This run uses the ASAP7 PDK with modified .lib files. The gates' delay, capacitance and power values were changed, so the results differ from those of the original ASAP7. The other PDK files (.lef, .gds, wire RC) are unchanged.

<file path="src/rtl/pbit_pkg.sv">
// Shared constants and datapath types for the p-bit sampler.
package pbit_pkg;

    localparam int NOISE_W          = 16;
    localparam int SUM_W            = 18;
    localparam int X_MAX            = 32768;
    localparam int IW_DEFAULT       = 8;
    localparam int WIN_LOG2_DEFAULT = 8;

    // x needs one bit more than the noise so that +32768 is representable.
    localparam int X_W = NOISE_W + 1;

    typedef logic signed [X_W-1:0]     x_t;
    typedef logic signed [NOISE_W-1:0] noise_t;
    typedef logic signed [SUM_W-1:0]   sum_t;

endpackage

</file>
<file path="src/rtl/pbit_window_counter.sv">
// Counts m=1 samples over fixed windows of 2^WIN_LOG2 valid samples.
module pbit_window_counter
    import pbit_pkg::*;
#(
    parameter int WIN_LOG2 = WIN_LOG2_DEFAULT
) (
    input  logic                clk,
    input  logic                reset,
    input  logic                clear,
    input  logic                sample_valid,
    input  logic                sample_bit,
    output logic [WIN_LOG2:0]   count_out,
    output logic                count_valid
);

    logic [WIN_LOG2-1:0] idx;
    logic [WIN_LOG2:0]   run;
    logic [WIN_LOG2:0]   run_next;
    logic                last;

    // run is one bit wider than idx so an all-ones window reaches 2^WIN_LOG2.
    assign run_next = run + {{WIN_LOG2{1'b0}}, sample_bit};
    assign last     = (idx == {WIN_LOG2{1'b1}});

    always_ff @(posedge clk or negedge reset) begin
        if (!reset) begin
            idx         <= '0;
            run         <= '0;
            count_out   <= '0;
            count_valid <= 1'b0;
        end else begin
            count_valid <= 1'b0;
            if (clear) begin
                idx <= '0;
                run <= '0;
            end else if (sample_valid) begin
                if (last) begin
                    count_out   <= run_next;
                    count_valid <= 1'b1;
                    idx         <= '0;
                    run         <= '0;
                end else begin
                    idx <= idx + WIN_LOG2'(1);
                    run <= run_next;
                end
            end
        end
    end

endmodule

</file>
<file path="src/rtl/pbit_sampler.sv">
// Probabilistic bit: m = 1 with probability clamp((x+32768)/65536), x = i_in << beta.
module pbit_sampler
    import pbit_pkg::*;
#(
    parameter int IW       = IW_DEFAULT,
    parameter int WIN_LOG2 = WIN_LOG2_DEFAULT
) (
    input  logic                 clk,
    input  logic                 reset,
    input  logic                 clear,
    input  logic                 in_valid,
    input  logic signed [IW-1:0] i_in,
    input  logic [3:0]           beta,
    input  logic [31:0]          rnd,
    output logic                 m,
    output logic                 m_valid,
    output logic [WIN_LOG2:0]    count_out,
    output logic                 count_valid
);

    localparam int WIDE_W = IW + 16;
    localparam logic signed [WIDE_W-1:0] WIDE_HI = WIDE_W'(X_MAX);
    localparam logic signed [WIDE_W-1:0] WIDE_LO = -WIDE_HI;
    localparam x_t   X_HI     = x_t'(X_MAX);
    localparam x_t   X_LO     = -X_HI;
    localparam sum_t SUM_ZERO = '0;

    function automatic x_t sat_shift(input logic signed [IW-1:0] v, input logic [3:0] sh);
        logic signed [WIDE_W-1:0] wide;
        wide = {{16{v[IW-1]}}, v};
        wide = wide <<< sh;
        if (wide > WIDE_HI)
            return X_HI;
        else if (wide < WIDE_LO)
            return X_LO;
        else
            return x_t'(wide);
    endfunction

    function automatic logic decide(input x_t x, input noise_t n);
        sum_t sum;
        sum = sum_t'(x) + sum_t'(n);
        return (sum >= SUM_ZERO);
    endfunction

    x_t     x_p1;
    noise_t noise_p1;
    logic   vld_p1;
    logic   vld_p2;

    // Only the top half of the random word is used as noise.
    logic unused_rnd_lo;
    assign unused_rnd_lo = ^rnd[15:0];

    // Stage 1: scale and saturate the input current, capture the noise word
    always_ff @(posedge clk or negedge reset) begin
        if (!reset)
            vld_p1 <= 1'b0;
        else
            vld_p1 <= in_valid && !clear;
    end

    always_ff @(posedge clk) begin
        if (in_valid) begin
            x_p1     <= sat_shift(i_in, beta);
            noise_p1 <= noise_t'(rnd[31:16]);
        end
    end

    // Stage 2: threshold x + noise; m holds whenever no sample arrives
    always_ff @(posedge clk or negedge reset) begin
        if (!reset) begin
            vld_p2 <= 1'b0;
            m      <= 1'b0;
        end else begin
            vld_p2 <= vld_p1 && !clear;
            if (vld_p1 && !clear)
                m <= decide(x_p1, noise_p1);
        end
    end

    assign m_valid = vld_p2;

    pbit_window_counter #(
        .WIN_LOG2 (WIN_LOG2)
    ) u_window (
        .clk          (clk),
        .reset        (reset),
        .clear        (clear),
        .sample_valid (vld_p2),
        .sample_bit   (m),
        .count_out    (count_out),
        .count_valid  (count_valid)
    );

endmodule
</file>
<file path="config.mk">
export PLATFORM = asap7
export DESIGN_NAME = pbit_sampler
export DESIGN_NICKNAME = d
export VERILOG_FILES = /design/src/rtl/pbit_pkg.sv /design/src/rtl/pbit_window_counter.sv /design/src/rtl/pbit_sampler.sv
export SDC_FILE = /design/constraint.sdc
export NUM_CORES = 1
export LEC_CHECK = 0
export BC_NLDM_LIB_FILES = /design/modified/asap7sc7p5t_AO_RVT_FF_nldm_211120.lib /design/modified/asap7sc7p5t_INVBUF_RVT_FF_nldm_220122.lib /design/modified/asap7sc7p5t_OA_RVT_FF_nldm_211120.lib /design/modified/asap7sc7p5t_SIMPLE_RVT_FF_nldm_211120.lib /design/modified/asap7sc7p5t_SEQ_RVT_FF_nldm_220123.lib
export BUFFER_PORTS_ARGS = -buffer_cell BUFx2_ASAP7_75t_R
export CAP_MARGIN = 40
export CORE_ASPECT_RATIO = 2
export CORE_MARGIN = 1.2
export CORE_UTILIZATION = 50
export CORNER = BC
export DETAILED_ROUTE_END_ITERATION = 7
export GPL_TIMING_DRIVEN = 0
export PLACE_DENSITY = 0.73
export SETUP_SLACK_MARGIN = 50.0
export SLEW_MARGIN = 25
export SYNTH_ARGS = -nofsm -noshare
export SYNTH_HDL_FRONTEND = slang
export SYNTH_SLANG_ARGS = --single-unit
</file>
<file path="constraint.sdc">
# times in ps, capacitances in fF
create_clock -name clk -period 630 [get_ports clk]
set_input_delay 31.5 -clock clk [delete_from_list [all_inputs] [get_ports clk]]
set_output_delay 31.5 -clock clk [all_outputs]
set_load 10 [all_outputs]
</file>
<file path="asap7_excerpts/config.mk">
# Some lines of asap7/config.mk
# The design's config.mk overrides what is set with ?=.
export DONT_USE_CELLS          = *x1p*_ASAP7* *xp*_ASAP7*
export DONT_USE_CELLS          += SDF* ICG*
export IO_PLACER_H             ?= M4
export IO_PLACER_V             ?= M5
export PLACE_DENSITY ?= 0.60
export MIN_ROUTING_LAYER       ?= M2
export MIN_CLK_ROUTING_LAYER   ?= M4
export MAX_ROUTING_LAYER       ?= M7
</file>
<file path="asap7_excerpts/tech.lef">
# Some lines of asap7/lef/asap7_tech_1x_201209.lef
LAYER M2
  TYPE ROUTING ;
  DIRECTION HORIZONTAL ;
  WIDTH 0.018 ;
  PITCH 0.045 0.036 ;
END M2
LAYER M3
  TYPE ROUTING ;
  DIRECTION VERTICAL ;
  PITCH 0.036 ;
  WIDTH 0.018 ;
END M3
LAYER M4
  TYPE ROUTING ;
  DIRECTION HORIZONTAL ;
  PITCH 0.048 ;
  WIDTH 0.024 ;
END M4
LAYER M5
  TYPE ROUTING ;
  DIRECTION VERTICAL ;
  PITCH 0.048 ;
  WIDTH 0.024 ;
END M5
LAYER M6
  TYPE ROUTING ;
  DIRECTION HORIZONTAL ;
  PITCH 0.064 ;
  WIDTH 0.032 ;
END M6
LAYER M7
  TYPE ROUTING ;
  DIRECTION VERTICAL ;
  PITCH 0.064 ;
  WIDTH 0.032 ;
  TYPE ROUTING ;
  DIRECTION VERTICAL ;
END M7
# Some lines of asap7/lef/asap7sc7p5t_28_R_1x_220121a.lef
SITE asap7sc7p5t
  CLASS CORE ;
  SIZE 0.054 BY 0.270 ;
END asap7sc7p5t
</file>
<file path="asap7_excerpts/setRC.tcl">
# Some lines of asap7/setRC.tcl
# Resistance in kohm and capacitance in fF, per um of wire. Final timing uses extracted values instead.
set_layer_rc -layer M2 -resistance 4.62311E-02 -capacitance 1.84542E-01
set_layer_rc -layer M3 -resistance 3.63251E-02 -capacitance 1.53955E-01
set_layer_rc -layer M4 -resistance 2.03083E-02 -capacitance 1.89434E-01
set_layer_rc -layer M5 -resistance 1.93005E-02 -capacitance 1.71593E-01
set_layer_rc -layer M6 -resistance 1.18619E-02 -capacitance 1.76146E-01
set_layer_rc -layer M7 -resistance 1.25311E-02 -capacitance 1.47030E-01
set_wire_rc -signal -resistance 3.23151E-02 -capacitance 1.73323E-01
set_wire_rc -clock -resistance 5.13971E-02 -capacitance 1.44549E-01
</file>
<file path="asap7_excerpts/modified/cells.lib">
/* Modified .lib (not the original ASAP7 values) */
/* Excerpt of the modified library that the flow read. It holds, for a selection of cell families,
   the type with the most instances after synthesis of run 1. It also covers part of the worst setup
   path after layout of run 1. Delay tables are given for some arcs of that path, cut to the rows
   and columns near its slews and loads. Of an arc's conditions, only those that set its delay on
   the path are kept. Further tables are examples, with their first few index points only. Units and
   nominal conditions, the same in each file, are given once. Other cells, attributes and tables are
   omitted. */
/* /design/modified/asap7sc7p5t_AO_RVT_FF_nldm_211120.lib (modified) */
library (asap7sc7p5t_AO_RVT_FF_nldm_211120) {
  delay_model : table_lookup;
  capacitive_load_unit (1,ff);
  leakage_power_unit : "1pW";
  time_unit : "1ps";
  voltage_unit : "1V";
  nom_voltage : 0.77;
  lu_table_template (delay_template_7x7_x1) {
    variable_1 : input_net_transition;
    variable_2 : total_output_net_capacitance;
  }
  power_lut_template (power_template_7x7_x1) {
    variable_1 : input_transition_time;
    variable_2 : total_output_net_capacitance;
  }
  cell (AO21x1_ASAP7_75t_R) {
    area : 0.08748;
    leakage_power () {
      value : 70.533;
    }
    pin (Y) {
      direction : output;
      function : "(A1 * A2) + (B)";
      timing () {
        related_pin : "A1";
        timing_sense : positive_unate;
        timing_type : combinational;
        cell_rise (delay_template_7x7_x1) {
          index_1 ("5, 10, 20");
          index_2 ("0.72, 1.44");
          values ( \
            "10.8288, 12.8265", \
            "11.5999, 13.6008", \
            "12.8765, 14.9141" \
          );
        }
      }
      internal_power () {
        related_pin : "B";
        when : "(!A1 * !A2)";
        rise_power (power_template_7x7_x1) {
          index_1 ("5, 10");
          index_2 ("0.72, 1.44, 2.88");
          values ( \
            "0.144493, 0.151291, 0.157186", \
            "0.137555, 0.143149, 0.14925" \
          );
        }
      }
    }
    pin (A1) {
      direction : input;
      capacitance : 0.514607;
      rise_capacitance : 0.514607;
      fall_capacitance : 0.507626;
    }
    pin (A2) {
      direction : input;
      capacitance : 0.526364;
      rise_capacitance : 0.526364;
      fall_capacitance : 0.526221;
    }
    pin (B) {
      direction : input;
      capacitance : 0.526604;
      rise_capacitance : 0.520259;
      fall_capacitance : 0.526604;
    }
  }
}
/* /design/modified/asap7sc7p5t_INVBUF_RVT_FF_nldm_220122.lib (modified) */
library (asap7sc7p5t_INVBUF_RVT_FF_nldm_211120) {
  lu_table_template (delay_template_7x7_x1) {
    variable_1 : input_net_transition;
    variable_2 : total_output_net_capacitance;
  }
  cell (BUFx2_ASAP7_75t_R) {
    area : 0.0729;
    leakage_power () {
      value : 86.9786;
    }
    pin (Y) {
      direction : output;
      function : "A";
      timing () {
        related_pin : "A";
        timing_sense : positive_unate;
        timing_type : combinational;
        cell_rise (delay_template_7x7_x1) {
          index_1 ("5, 10, 20");
          index_2 ("1.44, 2.88, 5.76");
          values ( \
            "11.0364, 13.0254, 16.5523", \
            "12.3625, 14.3464, 17.8755", \
            "14.7126, 16.6842, 20.2043" \
          );
        }
      }
    }
    pin (A) {
      direction : input;
      capacitance : 0.478945;
      rise_capacitance : 0.478945;
      fall_capacitance : 0.478666;
    }
  }
  cell (INVx1_ASAP7_75t_R) {
    area : 0.04374;
    leakage_power () {
      value : 37.1825;
    }
    pin (Y) {
      direction : output;
      function : "!A";
      timing () {
        related_pin : "A";
        timing_sense : negative_unate;
        timing_type : combinational;
        cell_rise (delay_template_7x7_x1) {
          index_1 ("5, 10, 20");
          index_2 ("0.72, 1.44");
          values ( \
            "5.45694, 7.53187", \
            "7.00985, 9.29875", \
            "9.20752, 12.2479" \
          );
        }
      }
    }
    pin (A) {
      direction : input;
      capacitance : 0.499113;
      rise_capacitance : 0.499085;
      fall_capacitance : 0.499113;
    }
  }
}
/* /design/modified/asap7sc7p5t_OA_RVT_FF_nldm_211120.lib (modified) */
library (asap7sc7p5t_OA_RVT_FF_nldm_211120) {
  lu_table_template (delay_template_7x7_x1) {
    variable_1 : input_net_transition;
    variable_2 : total_output_net_capacitance;
  }
  cell (OA211x2_ASAP7_75t_R) {
    area : 0.11664;
    leakage_power () {
      value : 141.732;
    }
    pin (Y) {
      direction : output;
      function : "(A1 * B * C) + (A2 * B * C)";
    }
    pin (A1) {
      direction : input;
      capacitance : 0.351758;
      rise_capacitance : 0.348815;
      fall_capacitance : 0.351758;
    }
    pin (A2) {
      direction : input;
      capacitance : 0.370772;
      rise_capacitance : 0.370544;
      fall_capacitance : 0.370772;
    }
    pin (B) {
      direction : input;
      capacitance : 0.284061;
      rise_capacitance : 0.284061;
      fall_capacitance : 0.279689;
    }
    pin (C) {
      direction : input;
      capacitance : 0.29072;
      rise_capacitance : 0.29072;
      fall_capacitance : 0.285442;
    }
  }
  cell (OAI21x1_ASAP7_75t_R) {
    area : 0.11664;
    pin (Y) {
      direction : output;
      function : "(!A1 * !A2) + (!B)";
      timing () {
        related_pin : "B";
        timing_sense : negative_unate;
        timing_type : combinational;
        when : "(!A1 * A2)";
        cell_rise (delay_template_7x7_x1) {
          index_1 ("10, 20");
          index_2 ("0.72, 1.44");
          values ( \
            "6.05888, 7.43138", \
            "7.88467, 9.7515" \
          );
        }
      }
    }
    pin (A1) {
      direction : input;
      capacitance : 0.805486;
      rise_capacitance : 0.805486;
      fall_capacitance : 0.796198;
    }
    pin (A2) {
      direction : input;
      capacitance : 0.701298;
      rise_capacitance : 0.700446;
      fall_capacitance : 0.701298;
    }
    pin (B) {
      direction : input;
      capacitance : 0.896278;
      rise_capacitance : 0.895876;
      fall_capacitance : 0.896278;
    }
  }
}
/* /design/modified/asap7sc7p5t_SIMPLE_RVT_FF_nldm_211120.lib (modified) */
library (asap7sc7p5t_SIMPLE_RVT_FF_nldm_250407) {
  lu_table_template (delay_template_7x7) {
    variable_1 : input_net_transition;
    variable_2 : total_output_net_capacitance;
  }
  power_lut_template (power_template_7x7) {
    variable_1 : input_transition_time;
    variable_2 : total_output_net_capacitance;
  }
  cell (AND2x4_ASAP7_75t_R) {
    area : 0.1458;
    pin (Y) {
      direction : output;
      function : "(A * B)";
      timing () {
        related_pin : "B";
        timing_sense : positive_unate;
        timing_type : combinational;
        cell_fall (delay_template_7x7) {
          index_1 ("10, 20, 40");
          index_2 ("2.88, 5.76");
          values ( \
            "16.1132, 18.4856", \
            "19.4583, 21.8304", \
            "24.4458, 26.9473" \
          );
        }
      }
    }
    pin (A) {
      direction : input;
      capacitance : 0.744671;
      rise_capacitance : 0.744671;
      fall_capacitance : 0.729749;
    }
    pin (B) {
      direction : input;
      capacitance : 0.717618;
      rise_capacitance : 0.716344;
      fall_capacitance : 0.717618;
    }
  }
  cell (AND3x1_ASAP7_75t_R) {
    area : 0.08748;
    cell_leakage_power : 52.2307;
    leakage_power () {
      value : 52.2307;
    }
    pin (Y) {
      direction : output;
      function : "(A * B * C)";
    }
    pin (A) {
      direction : input;
      capacitance : 0.431193;
      rise_capacitance : 0.430599;
      fall_capacitance : 0.431193;
    }
    pin (B) {
      direction : input;
      capacitance : 0.404215;
      rise_capacitance : 0.404215;
      fall_capacitance : 0.396842;
    }
    pin (C) {
      direction : input;
      capacitance : 0.425975;
      rise_capacitance : 0.425975;
      fall_capacitance : 0.418095;
    }
  }
  cell (MAJx2_ASAP7_75t_R) {
    area : 0.13122;
    cell_leakage_power : 136.354;
    leakage_power () {
      value : 136.354;
    }
    pin (Y) {
      direction : output;
      function : "(A * B) + (A * C) + (B * C)";
      timing () {
        related_pin : "A";
        timing_sense : positive_unate;
        timing_type : combinational;
        cell_rise (delay_template_7x7) {
          index_1 ("5, 10, 20");
          index_2 ("1.44, 2.88");
          values ( \
            "11.5546, 13.3423", \
            "12.5588, 14.3437", \
            "14.5453, 16.3249" \
          );
        }
      }
    }
    pin (A) {
      direction : input;
      capacitance : 0.429058;
      rise_capacitance : 0.429058;
      fall_capacitance : 0.428859;
    }
    pin (B) {
      direction : input;
      capacitance : 0.812955;
      rise_capacitance : 0.805773;
      fall_capacitance : 0.812955;
    }
    pin (C) {
      direction : input;
      capacitance : 0.700089;
      rise_capacitance : 0.698432;
      fall_capacitance : 0.700089;
    }
  }
  cell (NAND2x1_ASAP7_75t_R) {
    area : 0.08748;
    cell_leakage_power : 62.0694;
    leakage_power () {
      value : 62.0694;
    }
    pin (Y) {
      direction : output;
      function : "(!A) + (!B)";
      timing () {
        related_pin : "A";
        timing_sense : negative_unate;
        timing_type : combinational;
        cell_rise (delay_template_7x7) {
          index_1 ("5, 10, 20");
          index_2 ("0.72, 1.44, 2.88");
          values ( \
            "7.13454, 8.97662, 12.5574", \
            "8.64246, 10.4955, 14.1007", \
            "11.3108, 13.5156, 17.2629" \
          );
        }
      }
      internal_power () {
        related_pin : "B";
        rise_power (power_template_7x7) {
          index_1 ("5, 10, 20");
          index_2 ("0.72, 1.44, 2.88");
          values ( \
            "0.385898, 0.421911, 0.454863", \
            "0.351962, 0.383207, 0.41955", \
            "0.339964, 0.358656, 0.383733" \
          );
        }
      }
    }
    pin (A) {
      direction : input;
      capacitance : 1.03582;
      rise_capacitance : 1.03582;
      fall_capacitance : 1.0035;
    }
    pin (B) {
      direction : input;
      capacitance : 1.03733;
      rise_capacitance : 1.03578;
      fall_capacitance : 1.03733;
    }
  }
  cell (NOR2x1_ASAP7_75t_R) {
    area : 0.08748;
    cell_leakage_power : 30.7348;
    leakage_power () {
      value : 30.7348;
    }
    pin (Y) {
      direction : output;
      function : "(!A * !B)";
      timing () {
        related_pin : "A";
        timing_sense : negative_unate;
        timing_type : combinational;
        cell_rise (delay_template_7x7) {
          index_1 ("5, 10, 20");
          index_2 ("0.72, 1.44, 2.88");
          values ( \
            "6.24663, 7.9858, 11.3874", \
            "7.36866, 9.16334, 12.5819", \
            "8.8142, 10.9539, 14.7526" \
          );
        }
      }
    }
    pin (A) {
      direction : input;
      capacitance : 0.904235;
      rise_capacitance : 0.873783;
      fall_capacitance : 0.904235;
    }
    pin (B) {
      direction : input;
      capacitance : 0.916478;
      rise_capacitance : 0.916478;
      fall_capacitance : 0.914851;
    }
  }
  cell (OR2x6_ASAP7_75t_R) {
    area : 0.17496;
    pin (Y) {
      direction : output;
      function : "(A) + (B)";
      timing () {
        related_pin : "B";
        timing_sense : positive_unate;
        timing_type : combinational;
        cell_fall (delay_template_7x7) {
          index_1 ("20, 40");
          index_2 ("2.88, 5.76, 11.52");
          values ( \
            "24.976, 27.2715, 31.0072", \
            "29.3437, 31.7052, 35.51" \
          );
        }
      }
    }
    pin (A) {
      direction : input;
      capacitance : 0.801331;
      rise_capacitance : 0.801331;
      fall_capacitance : 0.800676;
    }
    pin (B) {
      direction : input;
      capacitance : 0.797911;
      rise_capacitance : 0.780026;
      fall_capacitance : 0.797911;
    }
  }
  cell (OR3x1_ASAP7_75t_R) {
    area : 0.08748;
    cell_leakage_power : 66.9822;
    leakage_power () {
      value : 66.9822;
    }
    pin (Y) {
      direction : output;
      function : "(A) + (B) + (C)";
    }
    pin (A) {
      direction : input;
      capacitance : 0.47066;
      rise_capacitance : 0.47066;
      fall_capacitance : 0.469776;
    }
    pin (B) {
      direction : input;
      capacitance : 0.441495;
      rise_capacitance : 0.433051;
      fall_capacitance : 0.441495;
    }
    pin (C) {
      direction : input;
      capacitance : 0.465313;
      rise_capacitance : 0.455877;
      fall_capacitance : 0.465313;
    }
  }
  cell (OR3x2_ASAP7_75t_R) {
    area : 0.10206;
    pin (Y) {
      direction : output;
      function : "(A) + (B) + (C)";
      timing () {
        related_pin : "A";
        timing_sense : positive_unate;
        timing_type : combinational;
        cell_fall (delay_template_7x7) {
          index_1 ("20, 40");
          index_2 ("2.88, 5.76");
          values ( \
            "33.8718, 39.2545", \
            "40.1804, 45.5802" \
          );
        }
      }
      timing () {
        related_pin : "C";
        timing_sense : positive_unate;
        timing_type : combinational;
        cell_fall (delay_template_7x7) {
          index_1 ("5, 10, 20, 40");
          index_2 ("2.88, 5.76");
          values ( \
            "31.1813, 36.5572", \
            "32.1961, 37.5706", \
            "34.1289, 39.5114", \
            "37.5682, 43.0274" \
          );
        }
      }
    }
    pin (A) {
      direction : input;
      capacitance : 0.471291;
      rise_capacitance : 0.471291;
      fall_capacitance : 0.470546;
    }
    pin (B) {
      direction : input;
      capacitance : 0.441456;
      rise_capacitance : 0.43293;
      fall_capacitance : 0.441456;
    }
    pin (C) {
      direction : input;
      capacitance : 0.463254;
      rise_capacitance : 0.453865;
      fall_capacitance : 0.463254;
    }
  }
  cell (TIEHIx1_ASAP7_75t_R) {
    area : 0.04374;
    cell_leakage_power : 0.596744;
    leakage_power () {
      value : 0.596744;
    }
    pin (H) {
      direction : output;
      function : "1";
    }
  }
  cell (XNOR2x2_ASAP7_75t_R) {
    area : 0.16038;
    cell_leakage_power : 196.044;
    leakage_power () {
      value : 196.044;
    }
    pin (Y) {
      direction : output;
      function : "(A * B) + (!A * !B)";
      timing () {
        related_pin : "A";
        timing_sense : non_unate;
        timing_type : combinational;
        cell_rise (delay_template_7x7) {
          index_1 ("5, 10, 20");
          index_2 ("1.44, 2.88, 5.76");
          values ( \
            "18.4544, 20.4724, 24.0954", \
            "19.4827, 21.5055, 25.1249", \
            "21.2825, 23.3027, 26.9314" \
          );
        }
      }
    }
    pin (A) {
      direction : input;
      capacitance : 0.876614;
      rise_capacitance : 0.871422;
      fall_capacitance : 0.876614;
    }
    pin (B) {
      direction : input;
      capacitance : 0.821615;
      rise_capacitance : 0.821615;
      fall_capacitance : 0.743756;
    }
  }
}
/* /design/modified/asap7sc7p5t_SEQ_RVT_FF_nldm_220123.lib (modified) */
library (asap7sc7p5t_SEQ_RVT_FF_nldm_220123) {
  lu_table_template (delay_template_7x7) {
    variable_1 : input_net_transition;
    variable_2 : total_output_net_capacitance;
  }
  power_lut_template (passive_power_template_7x1) {
    variable_1 : input_transition_time;
  }
  cell (DFFASRHQNx1_ASAP7_75t_R) {
    area : 0.37908;
    pin (QN) {
      direction : output;
      function : "IQN";
      timing () {
        related_pin : "CLK";
        timing_sense : non_unate;
        timing_type : rising_edge;
        cell_fall (delay_template_7x7) {
          index_1 ("10, 20");
          index_2 ("2.88, 5.76, 11.52");
          values ( \
            "47.3286, 56.7664, 71.9909", \
            "50.0771, 59.5154, 74.7373" \
          );
        }
      }
    }
    pin (CLK) {
      direction : input;
      capacitance : 0.342143;
      rise_capacitance : 0.342143;
      fall_capacitance : 0.342011;
    }
    pin (D) {
      direction : input;
      capacitance : 0.423932;
      rise_capacitance : 0.423932;
      fall_capacitance : 0.421947;
    }
    pin (RESETN) {
      direction : input;
      capacitance : 0.545978;
      rise_capacitance : 0.545978;
      fall_capacitance : 0.544206;
    }
    pin (SETN) {
      direction : input;
      capacitance : 0.791833;
      rise_capacitance : 0.790235;
      fall_capacitance : 0.791833;
    }
    ff (IQN,IQNN) {
      clear : "!SETN";
      clocked_on : "CLK";
      next_state : "!D";
      preset : "!RESETN";
    }
  }
  cell (DFFHQNx1_ASAP7_75t_R) {
    area : 0.2916;
    leakage_power () {
      value : 91.9258;
    }
    pin (QN) {
      direction : output;
      function : "IQN";
    }
    pin (CLK) {
      direction : input;
      capacitance : 0.354967;
      rise_capacitance : 0.351865;
      fall_capacitance : 0.354967;
      internal_power () {
        when : "(!D * !QN)";
        fall_power (passive_power_template_7x1) {
          index_1 ("5, 10");
          values ( \
            "1.11681, 1.10779" \
          );
        }
      }
    }
    pin (D) {
      direction : input;
      capacitance : 0.422518;
      rise_capacitance : 0.422518;
      fall_capacitance : 0.421094;
    }
    ff (IQN,IQNN) {
      clocked_on : "CLK";
      next_state : "!D";
    }
  }
}
</file>
Results with the modified .lib:
Word level (Yosys, flattened, before mapping)
Index checks and enable logic that the tools add are counted.
{ "word_totals": {"reg_bits": 63, "in_bits": 48, "ramBits": 0, "latch_bits": 0, "memories": 0, "romBits": 0} }
{ "classes": {"mux": 10, "mul": 0, "reduce_logical": 6, "order_cmp": 3, "n_shift": 1, "bitwise_logic": 1, "eq_ne": 1, "addsub": 3, "div_mod_pow": 0} }
{ "op_table": {"columns": ["operator", "count"], "rows": [
  ["9-bit two-way mux", 3],
  ["24-bit by 17-bit > comparator with 1-bit output (second input constant)", 1],
  ["24-bit by 16-bit < comparator with 1-bit output (second input constant)", 1],
  ["8-bit two-way mux", 3],
  ["8-bit by 4-bit <<< shifter with 24-bit output", 1],
  ["17-bit by 16-bit adder with 18-bit output", 1],
  ["18-bit by 1-bit greater-or-equal comparator with 1-bit output (second input constant)", 1],
  ["17-bit two-way mux", 1],
  ["9-bit by 1-bit adder with 9-bit output", 1],
  ["8-bit by 1-bit adder with 8-bit output (second input constant)", 1],
  ["8-bit == test (second input constant)", 1],
  ["1-bit two-way mux", 3],
  ["3-bit AND reduction", 1],
  ["1-bit logical AND", 2],
  ["2-bit nonzero test", 1],
  ["2-bit OR reduction", 1],
  ["1-bit zero test", 1],
  ["1-bit NOT", 1]
]} }

Logic depth before layout (Yosys ltp)
Gate-level depths: netlist of run 1.
{ "logic_depth": {"ltp_word": 4, "depth_mapped": 10, "mapped_depth_nobuf": 7} }

By module
A second synthesis of run 1 with hierarchy kept.
{ "unflattened": {"cells_unflattened": 422, "hier_area_um2": 56.570} }
{ "by_module_without_submodules": {"columns": ["mod", "area_each_um2", "cells_each", "instances"], "rows": [
  ["pbit_sampler", 34.788, 269, 1],
  ["pbit_window_counter", 21.783, 153, 1]
]} }

Worst setup path after synthesis of run 1
OpenSTA, ideal clock, no wires.
{ "synth_timing": {"kind": "register to register", "startpoint": "register m", "endpoint": "register u_window.count_out[7]", "period_less_slack_ps": 237.1, "t_arrival_ps": 222.3, "setup_ps": 14.8, "setup_slack_ps": 392.9, "stages_incl_launch_ff": 8, "cell_sequence": "DFFASRHQNx1 OR3x2 OR3x2 OR3x2 OR2x6 AND2x4 OR3x1 OAI21x1"} }
{ "synth_between": {"elab_chain_len": 1} }
{ "synth_rtl": {"columns": ["item", "line", "source"], "rows": [
  ["start, declared", "pbit_sampler.sv:15", "output logic m,"],
  ["start signal, assigned", "pbit_sampler.sv:78", "m <= decide(x_p1, noise_p1);"],
  ["9-bit by 1-bit adder with 9-bit output", "pbit_window_counter.sv:22", "assign run_next = run + {{WIN_LOG2{1'b0}}, sample_bit};"],
  ["end signal, assigned", "pbit_window_counter.sv:38", "count_out <= run_next;"],
  ["end, declared", "pbit_window_counter.sv:12", "output logic [WIN_LOG2:0] count_out,"]
]} }
Every way passes these cells.
A chain may end at the register's enable or synchronous reset.

Worst setup path after layout of run 1
Ends and elaborated chain as after synthesis.

The excerpt's cells in the synthesized netlist of run 1
{ "synth_cell_usage": {"columns": ["cell", "count", "area_um2"], "rows": [
  ["AO21x1", 38, 3.324],
  ["INVx1", 37, 1.618],
  ["DFFHQNx1", 33, 9.623],
  ["NAND2x1", 32, 2.799],
  ["BUFx2", 32, 2.333],
  ["DFFASRHQNx1", 30, 11.372],
  ["NOR2x1", 23, 2.012],
  ["OA211x2", 21, 2.449],
  ["OR3x1", 21, 1.837],
  ["OAI21x1", 16, 1.866],
  ["AND3x1", 16, 1.400],
  ["XNOR2x2", 3, 0.481],
  ["OR3x2", 3, 0.306],
  ["MAJx2", 2, 0.262],
  ["OR2x6", 1, 0.175],
  ["AND2x4", 1, 0.146],
  ["TIEHIx1", 1, 0.044],
  ["other types (23)", 105, 12.014],
  ["all cells", 415, 54.063]
]} }

Cell delays on the worst setup path of the routed design of run 1
Loads are pin plus wire capacitance. Wire resistance can move a delay away from a plain table lookup.
{ "layout_path_start": {"kind": "register to register", "launch_clk_at_ps": 36.3} }
{ "layout_arcs": {"columns": ["cell", "arc", "edge_in_out", "input_wire_delay_ps", "in_slew_ps", "fanout", "load_cap_fF", "cell_delay_ps", "t_out_ps"], "rows": [
  ["DFFASRHQNx1", "CLK -> QN", "rise -> fall", 0.0, 11.0, 6, 4.75, 53.5, 89.8],
  ["OR3x2", "A -> Y", "fall -> fall", 0.5, 37.3, 5, 3.58, 40.6, 130.9],
  ["OR3x2", "C -> Y", "fall -> fall", 0.3, 18.7, 6, 4.03, 35.8, 166.9],
  ["OR3x2", "C -> Y", "fall -> fall", 0.6, 20.4, 5, 4.73, 37.1, 204.7],
  ["OR2x6", "B -> Y", "fall -> fall", 1.1, 23.2, 6, 4.71, 26.9, 232.7],
  ["AND2x4", "B -> Y", "fall -> fall", 0.5, 12.0, 1, 0.60, 14.9, 248.1],
  ["OR3x1", "C -> Y", "fall -> fall", 0.1, 5.6, 1, 0.94, 23.5, 271.7],
  ["OAI21x1", "B -> Y", "fall -> rise", 0.1, 11.0, 1, 0.54, 5.9, 277.6]
]} }
{ "layout_path_end": {"t_arrival_ps": 277.6, "required_time_ps": 653.7, "setup_slack_ps": 376.0} }

Results with the modified .lib:
==> impl_metrics.ini, run 1 <==
[finish]
n_antenna_cell = 0
syn2layout_area_growth_pct = 16.5
drive_above_1_share_pct = 37.3
finalNetCount = 544

[routing]
first_pass_iters = 4
via_per_inst = 6.32
drc = 0
finalWirelength_mm = 1.07
drt-initial-drc-count = 74
antenna_left = 0
vias = 3834
wire_per_inst_um = 1.77

[floorplan]
start_util_pct = 51.8
io_pins = 60
dieHeight_um = 17.1
coreArea_um2 = 104
rows = 53
die_w_um = 9.75
dieArea_um2 = 167

[power_and_ir_drop]
leakage_nw = 30.1
ir_drop_mv = 1.46
power.density_mw_per_mm2 = 6180

[sta]
worst_pin_slew_ps = 66.3
fin_setup_tns_ps = 0
fmax_mhz = 3940
finalHoldViolCount = 0
slew_viol_final = 0
fin_crit_ps = 254
fin_crit_sh_pct = 40.3
finalSetupViolCount = 0
clock_skew_ps = 2.33
worst_slack_ps = 376
rsz0062_at_grt = false
relSlewSlack_pct = 79.3

[placed_design]
place.gp.congestion = 0.549
port_buffers = 40
place_hpwl_um = 890
pre_cts_slack_ps = 378

[clock_network]
htree_levels = 3
worstSkewPairLatency_ps = 37
cts_tree = done
post-cts-setup-buffers = 0
cts_root_buf = BUFx4
cts.path.max_buffers = 2
clkSinkCount = 63
cts_made_buffers = 9
clkTransAtPathRegs_ps = 12

[setup_path]
reg2reg_depth = 7
cp-start-kind = register
cp-end-kind = register
required_ps = 654
path_class = register to register
rr_startpoint = m
critPathLaunch = m
worst-path-max-fanout = 6
cp.arrival_ps = 278

[synthesis]
ys_ff_latch = 63
synth_cells = 415
yosys.area.top_type = DFFASRHQNx1
ys_types = 40
synth_area_leaders = DFFASRHQNx1 21%, DFFHQNx1 18%, AO21x1 6.1%
ys_warn_count = 1
synth_most_common_cell = AO21x1
async_flop_share_pct = 47.6
ys_seq_area_share_pct = 38.8
syn_area_per_cell_um2 = 0.130
syn_area_um2 = 54.1
ys.flop_type = DFFHQNx1
synth_top_area_share_pct = 21.0
synthTopCellsByCount = 38 x AO21x1, 37 x INVx1, 33 x DFFHQNx1

[global_route]
grt_max_degree = 31
track_usage_pct = 8.06
grt_pass1_vias = 3817
grt_pass1_wl_mm = 1.74
grt_overflow = 0

[min_path]
min-delay-start = rnd[19]
hold_path_class = primary input to register
hold_depth = 2

[outcome]
status = complete, no violations

[job]
drv_cap = 0
==> final cells by class <==
class | count | area, um2
multi-input combinational | 269 | 27.9
buffer | 43 | 3.41
inverter | 39 | 1.74
sequential | 63 | 21.0
fill | 603 | 41.3
clock buffer | 13 | 1.36
clock inverter | 3 | 0.204
tie | 30 | 1.31
timing repair buffer | 41 | 2.99
tap | 106 | 3.09
==> timing repair <==
action	4_1_cts	5_1_grt
hold buffers	1	0
hold endpoints to repair	3	0
gates resized for setup	0	0
==> final timing paths <==
check	end	slack [ps]
setup / recovery	u_window.count_out[7]	376
hold / removal	noise_p1[3]	3
setup reg to reg	u_window.count_out[7]	376
hold reg to reg	x_p1[0]	32
max in group asynchronous	u_window.count_out[3]	604
min in group asynchronous	u_window.idx[2]	7
==> critical path: stages (launching register included) <==
cell and delay [ps]:
DFFASRHQNx1 54, OR3x2 41, OR3x2 36, OR3x2 37
OR2x6 27, AND2x4 15, OR3x1 24, OAI21x1 6
==> cells by family (layout without fill, tap and decap cells) <==
kind of cell	count (synthesis)	count (layout)	synth area share, %
AOI/OAI and AO/OA	131	131	27.5
and+or+nand+nor	130	130	21.8
buffers and inverters	82	139	9.52
DFF	63	63	38.8
xor gates and xnor gates	6	6	1.78
adders and majority gates	2	2	0.485
other	1	30	0.0809
==> power breakdown <==
part | total (mW) | switching [mW] | internal (mW) | leakage (nW)
sequential | 0.212 | 0.00804 | 0.204 | 5.04
clock | 0.0993 | 0.0413 | 0.0580 | 1.17
combinational | 0.0776 | 0.0316 | 0.0459 | 23.9
==> cells in the final DEF, fill, tap and decap left out, types with 10 or more instances in the layout <==
master	netlist	final
OR3x1	21	21
NOR2x1	23	23
OAI21x1	16	16
TIEHIx1	1	30
AO21x1	38	38
OR2x2	10	10
INVx1	37	37
DFFHQNx1	33	33
NAND2x1	32	32
AND3x1	16	16
OA211x2	21	21
AND2x2	11	11
DFFASRHQNx1	30	30
OA21x2	21	21
BUFx2	32	75
==> sequential cells by signal, summed over array words and instances (netlist names) <==
name / cells
u_window.count_valid: 1
m: 1
u_window.count_out: 9
noise_p1: 16
m_valid: 1
x_p1: 17
u_window.run: 9
vld_p1: 1
u_window.idx: 8
==> metrics by stage <==
| step | total power, mW | utilization, % | hold slack, ps | instances | area (um2) |
|---|---|---|---|---|---|
| after global placement | 0.293 | 58.8 | 31.5 | 590 | 61.3 |
| after detailed placement | 0.294 | 58.8 | 31.6 | 590 | 61.3 |
| after CTS | 0.390 | 60.4 | 2.11 | 607 | 63.0 |
| after global routing | 0.399 | 60.4 | 0.941 | 607 | 63.0 |
| after floorplan | 0.280 | - | 14.9 | 444 | 55.3 |
| final | 0.389 | 60.4 | 2.93 | 607 | 63.0 |
==> per-layer routing <==
| layer | global-route usage [%] | share of wire [%] | vias to the layer above | routed length (um) |
|---|---|---|---|---|
| M1 | - | - | 1565 | - |
| M2 | 11.5 | 29 | 2107 | 307 |
| M3 | 21.1 | 63 | 122 | 677 |
| M4 | 1.69 | 3.3 | 38 | 35 |
| M5 | 3.95 | 4.9 | 2 | 53 |
| M6 | 0 | 0 | 0 | 0 |
| M7 | 0 | 0 | - | 0 |
Note: power is estimated with default switching activity, not from simulation.
==> run 2, diff against run 1 <==
- clock period: 630 -> 265 ps (I/O delays scaled with it)
Results with the modified .lib:
==> run 2 against run 1 <==
  * Critical path depth unchanged
  * Routed wire length increased by 7.0%
  * Via count increased by 7.6%
  * Clock power increased to 2.8 times the previous value
  * Setup slack got worse by 330 ps
  * Largest cell class unchanged
==> impl_metrics.ini, run 2 (synthesis gave the netlist of run 1 again) <==
[outcome]
status = complete, no violations

[floorplan]
io_pins = 60
rows = 53
dieHeight_um = 17.1
dieArea_um2 = 167
die_w_um = 9.75
coreArea_um2 = 104
start_util_pct = 51.8

[finish]
top_register = x_p1
reg_top3 = x_p1: 17 flops, noise_p1: 16 flops
syn2layout_area_growth_pct = 25.2
final_util_pct = 64.9
n_antenna_cell = 0
largest_register_ffs = 17
drive_above_1_share_pct = 43.6
final_common_cell = BUFx2
mostFrequentLayoutCells = 107 x BUFx2, 38 x AO21x1, 37 x INVx1
finalNetCount = 600

[routing]
dr_wl_m3_um = 712
first_pass_iters = 3
antenna_left = 0
wl_m4_um = 41
wl_m2_um = 329
via_per_inst = 6.22
finalWirelength_mm = 1.15
wire_per_inst_um = 1.73
vias = 4126
drc = 0
drt-initial-drc-count = 78

[clock_network]
cts.path.max_buffers = 2
cts_made_buffers = 9
clkSinkCount = 63
cts_tree = done
cts_root_buf = BUFx4
worstSkewPairLatency_ps = 37
htree_levels = 3
clkTransAtPathRegs_ps = 12

[global_route]
track_usage_pct = 8.48
grt_max_degree = 31
grt_pass1_vias = 4160
grt_pass1_wl_mm = 1.84
grt_overflow = 0

[setup_path]
cp-start-kind = register
path_class = register to register
cp-end-kind = register
required_ps = 288
cp.arrival_ps = 241
worst-path-max-fanout = 6

[sta]
fin_crit_ps = 217
fin_setup_tns_ps = 0
relSlewSlack_pct = 79.5
worst_pin_slew_ps = 65.7
rsz0062_at_grt = true
clock_skew_ps = 2.13
finalSetupViolCount = 0
finalHoldViolCount = 0
fmax_mhz = 4610
fin_crit_sh_pct = 81.9
slew_viol_final = 0

[power_and_ir_drop]
ir_drop_mv = 3.29
leakage_nw = 35.0
power.density_mw_per_mm2 = 14500

[job]
drv_cap = 0

[placed_design]
port_buffers = 40
place.gp.congestion = 0.553
place_hpwl_um = 904

[min_path]
hold_path_class = primary input to register
-- run 2: cell count changes in the layout (fill, tap and decap cells not counted), sizes merged --
| cell | before | now |
|---|---|---|
| BUF | 97 | 153 |
-- run 2: critical path, stage by stage (launching register included) --
cell and delay (ps):
DFFASRHQNx1 42, OR3x2 32, OR3x2 28, OR3x2 30, OR2x6 25, AND2x4 15, OR3x1 24, OAI21x1 6
-- run 2: per-stage QoR --
stage	setup slack, ps	cells	total power, mW	area, um2	hold WS, ps
floorplan	31.2	444	0.666	55.3	-3.32
global placement	18.1	590	0.697	61.4	20.6
detailed placement	17.3	590	0.700	61.4	20.6
CTS	47.1	656	0.984	67.1	0.915
global route	45.5	663	1.01	67.7	2.12
finish	47.9	663	0.984	67.7	1.67
-- run 2: worst paths after layout --
path                                      start                     to  slack (ps)  cells after the start
worst max-delay path            u_window.run[1]  u_window.count_out[7]          48                      7
worst min-delay path                    i_in[0]                x_p1[0]           2                      4
worst max register to register  u_window.run[1]  u_window.count_out[7]          48                      7
worst min register to register          x_p1[0]                x_p1[0]          32                      1
max in group asynchronous                 reset        u_window.run[3]         238                      4
min in group asynchronous                 reset        u_window.idx[3]           8                      4
-- run 2: power breakdown --
group          total [mW]  switching, mW  internal (mW)  leakage (nW)
sequential          0.501         0.0166          0.485          5.04
clock               0.277          0.104          0.172          1.52
combinational       0.207         0.0825          0.124          28.4
-- run 2: repair_timing --
item | CTS | global route
setup buffers | 13 | 7
hold endpoints to repair | 49 | 0
pin swaps | 11 | 10
endpoints found under the setup margin | 12 | 11
gates resized for setup | 3 | 1
hold buffers | 37 | 0
-- run 2: area by class of cell --
type	count	area, um2
flip-flops and latches	63	21.0
well taps	106	3.09
clock buffers	13	1.59
multi-input cells	269	27.9
repair buffers	97	7.36
inverters	39	1.78
clock inverters	3	0.262
fillers	610	36.6
plain buffers	43	3.44
tie cells	30	1.31
-- run 2: layer usage --
layer  vias to the layer above  GRT usage, %  share of wire [%]
M7                           -             0                  0
M6                           0             0                  0
M5                           0          4.27                5.7
M4                          41          1.72                3.6
M3                         166          22.2                 62
M2                        2242          12.0                 29
M1                        1677             -                  -
==> run 3, diff against run 2 <==
- clock period: 265 -> 220 ps (I/O delays scaled with it)
Results with the modified .lib:
==> run 3 against run 2 <==
  * Count of clock-buffer cells in the layout is the same
  * Critical path depth unchanged
  * First-iteration DRC count rose by 26%
  * Total power rose by 22%
  * Non-clock buffer count rose by 20
  * Sequential power rose by 21%
  * Cell count is 3.0% higher
  * Core utilization up 2.9 points
  * Clock power increased by 21%
  * Register-to-register slack worse by 45 ps
  * Hold slack improved by 0.20 ps
  * Critical endpoint unchanged
  * Sequential share of layout area decreased by 1.3 points
==> impl_metrics.ini, run 3 (synthesis gave the netlist of run 1 again) <==
[placed_design]
placedCellCount = 590
placed_cell_area_um2 = 62.0
place.gp.congestion = 0.554
place_hpwl_um = 897
port_buffers = 40

[clock_network]
cts_made_buffers = 9
cts_tree = done
cts.path.max_buffers = 2
clkSinkCount = 63
worstSkewPairLatency_ps = 38
cts_root_buf = BUFx4
htree_levels = 3
clkTransAtPathRegs_ps = 13

[global_route]
grt_pass1_vias = 4236
grt_overflow = 0
grt_max_degree = 31
grt_pass1_wl_mm = 1.88
track_usage_pct = 8.64

[finish]
area.sequential_um2 = 21.0
reg_top3 = x_p1: 17 flops, noise_p1: 16 flops
top_register = x_p1
finalNetCount = 620
nFillCells = 565
final_cell_area_um2 = 70.7
n_antenna_cell = 0
multi_input_area_um2 = 28.1
final_common_cell = BUFx2
drive_above_1_share_pct = 46.4
largest_register_ffs = 17
fin_cells = 683
syn2layout_area_growth_pct = 30.8
mostFrequentLayoutCells = 99 x BUFx2, 54 x BUFx3, 37 x AO21x1

[setup_path]
cp-start-kind = register
path_class = register to register
worst-path-max-fanout = 6
cp.arrival_ps = 241
required_ps = 244
cp-end-kind = register

[sta]
finalHoldViolCount = 0
worst_pin_slew_ps = 65.8
fin_setup_tns_ps = 0
rsz0062_at_grt = true
fin_crit_ps = 217
finalSetupViolCount = 0
fin_crit_sh_pct = 98.7
fmax_mhz = 4600
slew_viol_final = 0
relSlewSlack_pct = 79.4
clock_skew_ps = 2.71

[min_path]
hold_path_class = primary input to register

[routing]
vias = 4223
antenna_left = 0
finalWirelength_mm = 1.17
via_per_inst = 6.18
drc = 0
drt-initial-drc-count = 98
wire_per_inst_um = 1.71
first_pass_iters = 4

[floorplan]
rows = 53
io_pins = 60
start_util_pct = 51.8
dieArea_um2 = 167
dieHeight_um = 17.1
coreArea_um2 = 104
die_w_um = 9.75

[job]
drv_cap = 0

[power_and_ir_drop]
leakage_nw = 39.3
ir_drop_mv = 4.46
power.density_mw_per_mm2 = 17000

[outcome]
status = complete, no violations
run 3: changes by cell type in the layout (fill, tap and decap cells not counted), sizes merged:
cell / delta
BUF: +20
run 3: metrics by stage:
stage / util (%) / hold WS (ps) / total power, mW / setup WS [ps]
3_3_place_gp: 59.5 / 18.1 / 0.846 / -27.8
3_5_place_dp: 59.5 / 18.0 / 0.848 / -28.9
6_report: 67.8 / 1.88 / 1.20 / 2.81
4_1_cts: 66.1 / 1.59 / 1.20 / 2.31
2_1_floorplan: - / -5.57 / 0.807 / -13.5
5_1_grt: 67.8 / 0.808 / 1.23 / -0.518
run 3: final timing paths:
path | slack, ps | endpoint | cells after the start | startpoint
setup / recovery | 3 | u_window.count_out[7] | 7 | m
hold / removal | 2 | noise_p1[7] | 4 | rnd[23]
setup reg to reg | 3 | u_window.count_out[7] | 7 | m
hold reg to reg | 32 | x_p1[0] | 1 | x_p1[0]
max in group asynchronous | 197 | u_window.run[2] | 4 | reset
min in group asynchronous | 4 | u_window.idx[2] | 4 | reset
run 3: critical path, stage by stage (launching register included):
cell         delay [ps]
DFFASRHQNx1          44
OR3x2                32
OR3x2                27
OR3x2                30
OR2x6                26
AND2x4               15
OR3x1                22
OAI21x1               6
run 3: cell type report:
class | count | share of cell area (%)
plain buffers | 43 | 5.92
clock buffers | 13 | 2.27
clock inverters | 3 | 0.351
inverters | 39 | 2.56
multi-input cells | 269 | 39.8
flip-flops and latches | 63 | 29.7
well taps | 106 | 4.37
tie cells | 30 | 1.86
repair buffers | 117 | 13.2
run 3: power breakdown:
group          switching, mW  total (mW)  internal [mW]
sequential            0.0196       0.604          0.584
clock                  0.127       0.334          0.207
combinational          0.102       0.265          0.163
total                  0.249        1.20          0.954
run 3: routing by layer:
layer	up-vias	wire, um	GRT usage, %	part of all wire [%]
M4	43	48	1.69	4.1
M6	0	0	0	0
M1	1717	-	-	-
M3	165	732	22.6	63
M7	-	0	0	0
M5	0	58	4.10	5.0
M2	2298	325	12.5	28
run 3: what timing repair did:
action,CTS,global route
setup buffers,22,16
endpoints found under the hold margin,51,0
hold buffers,39,0
setup endpoints to repair,25,25
resized for setup,9,12
pin swaps,18,18
gates cloned,0,0
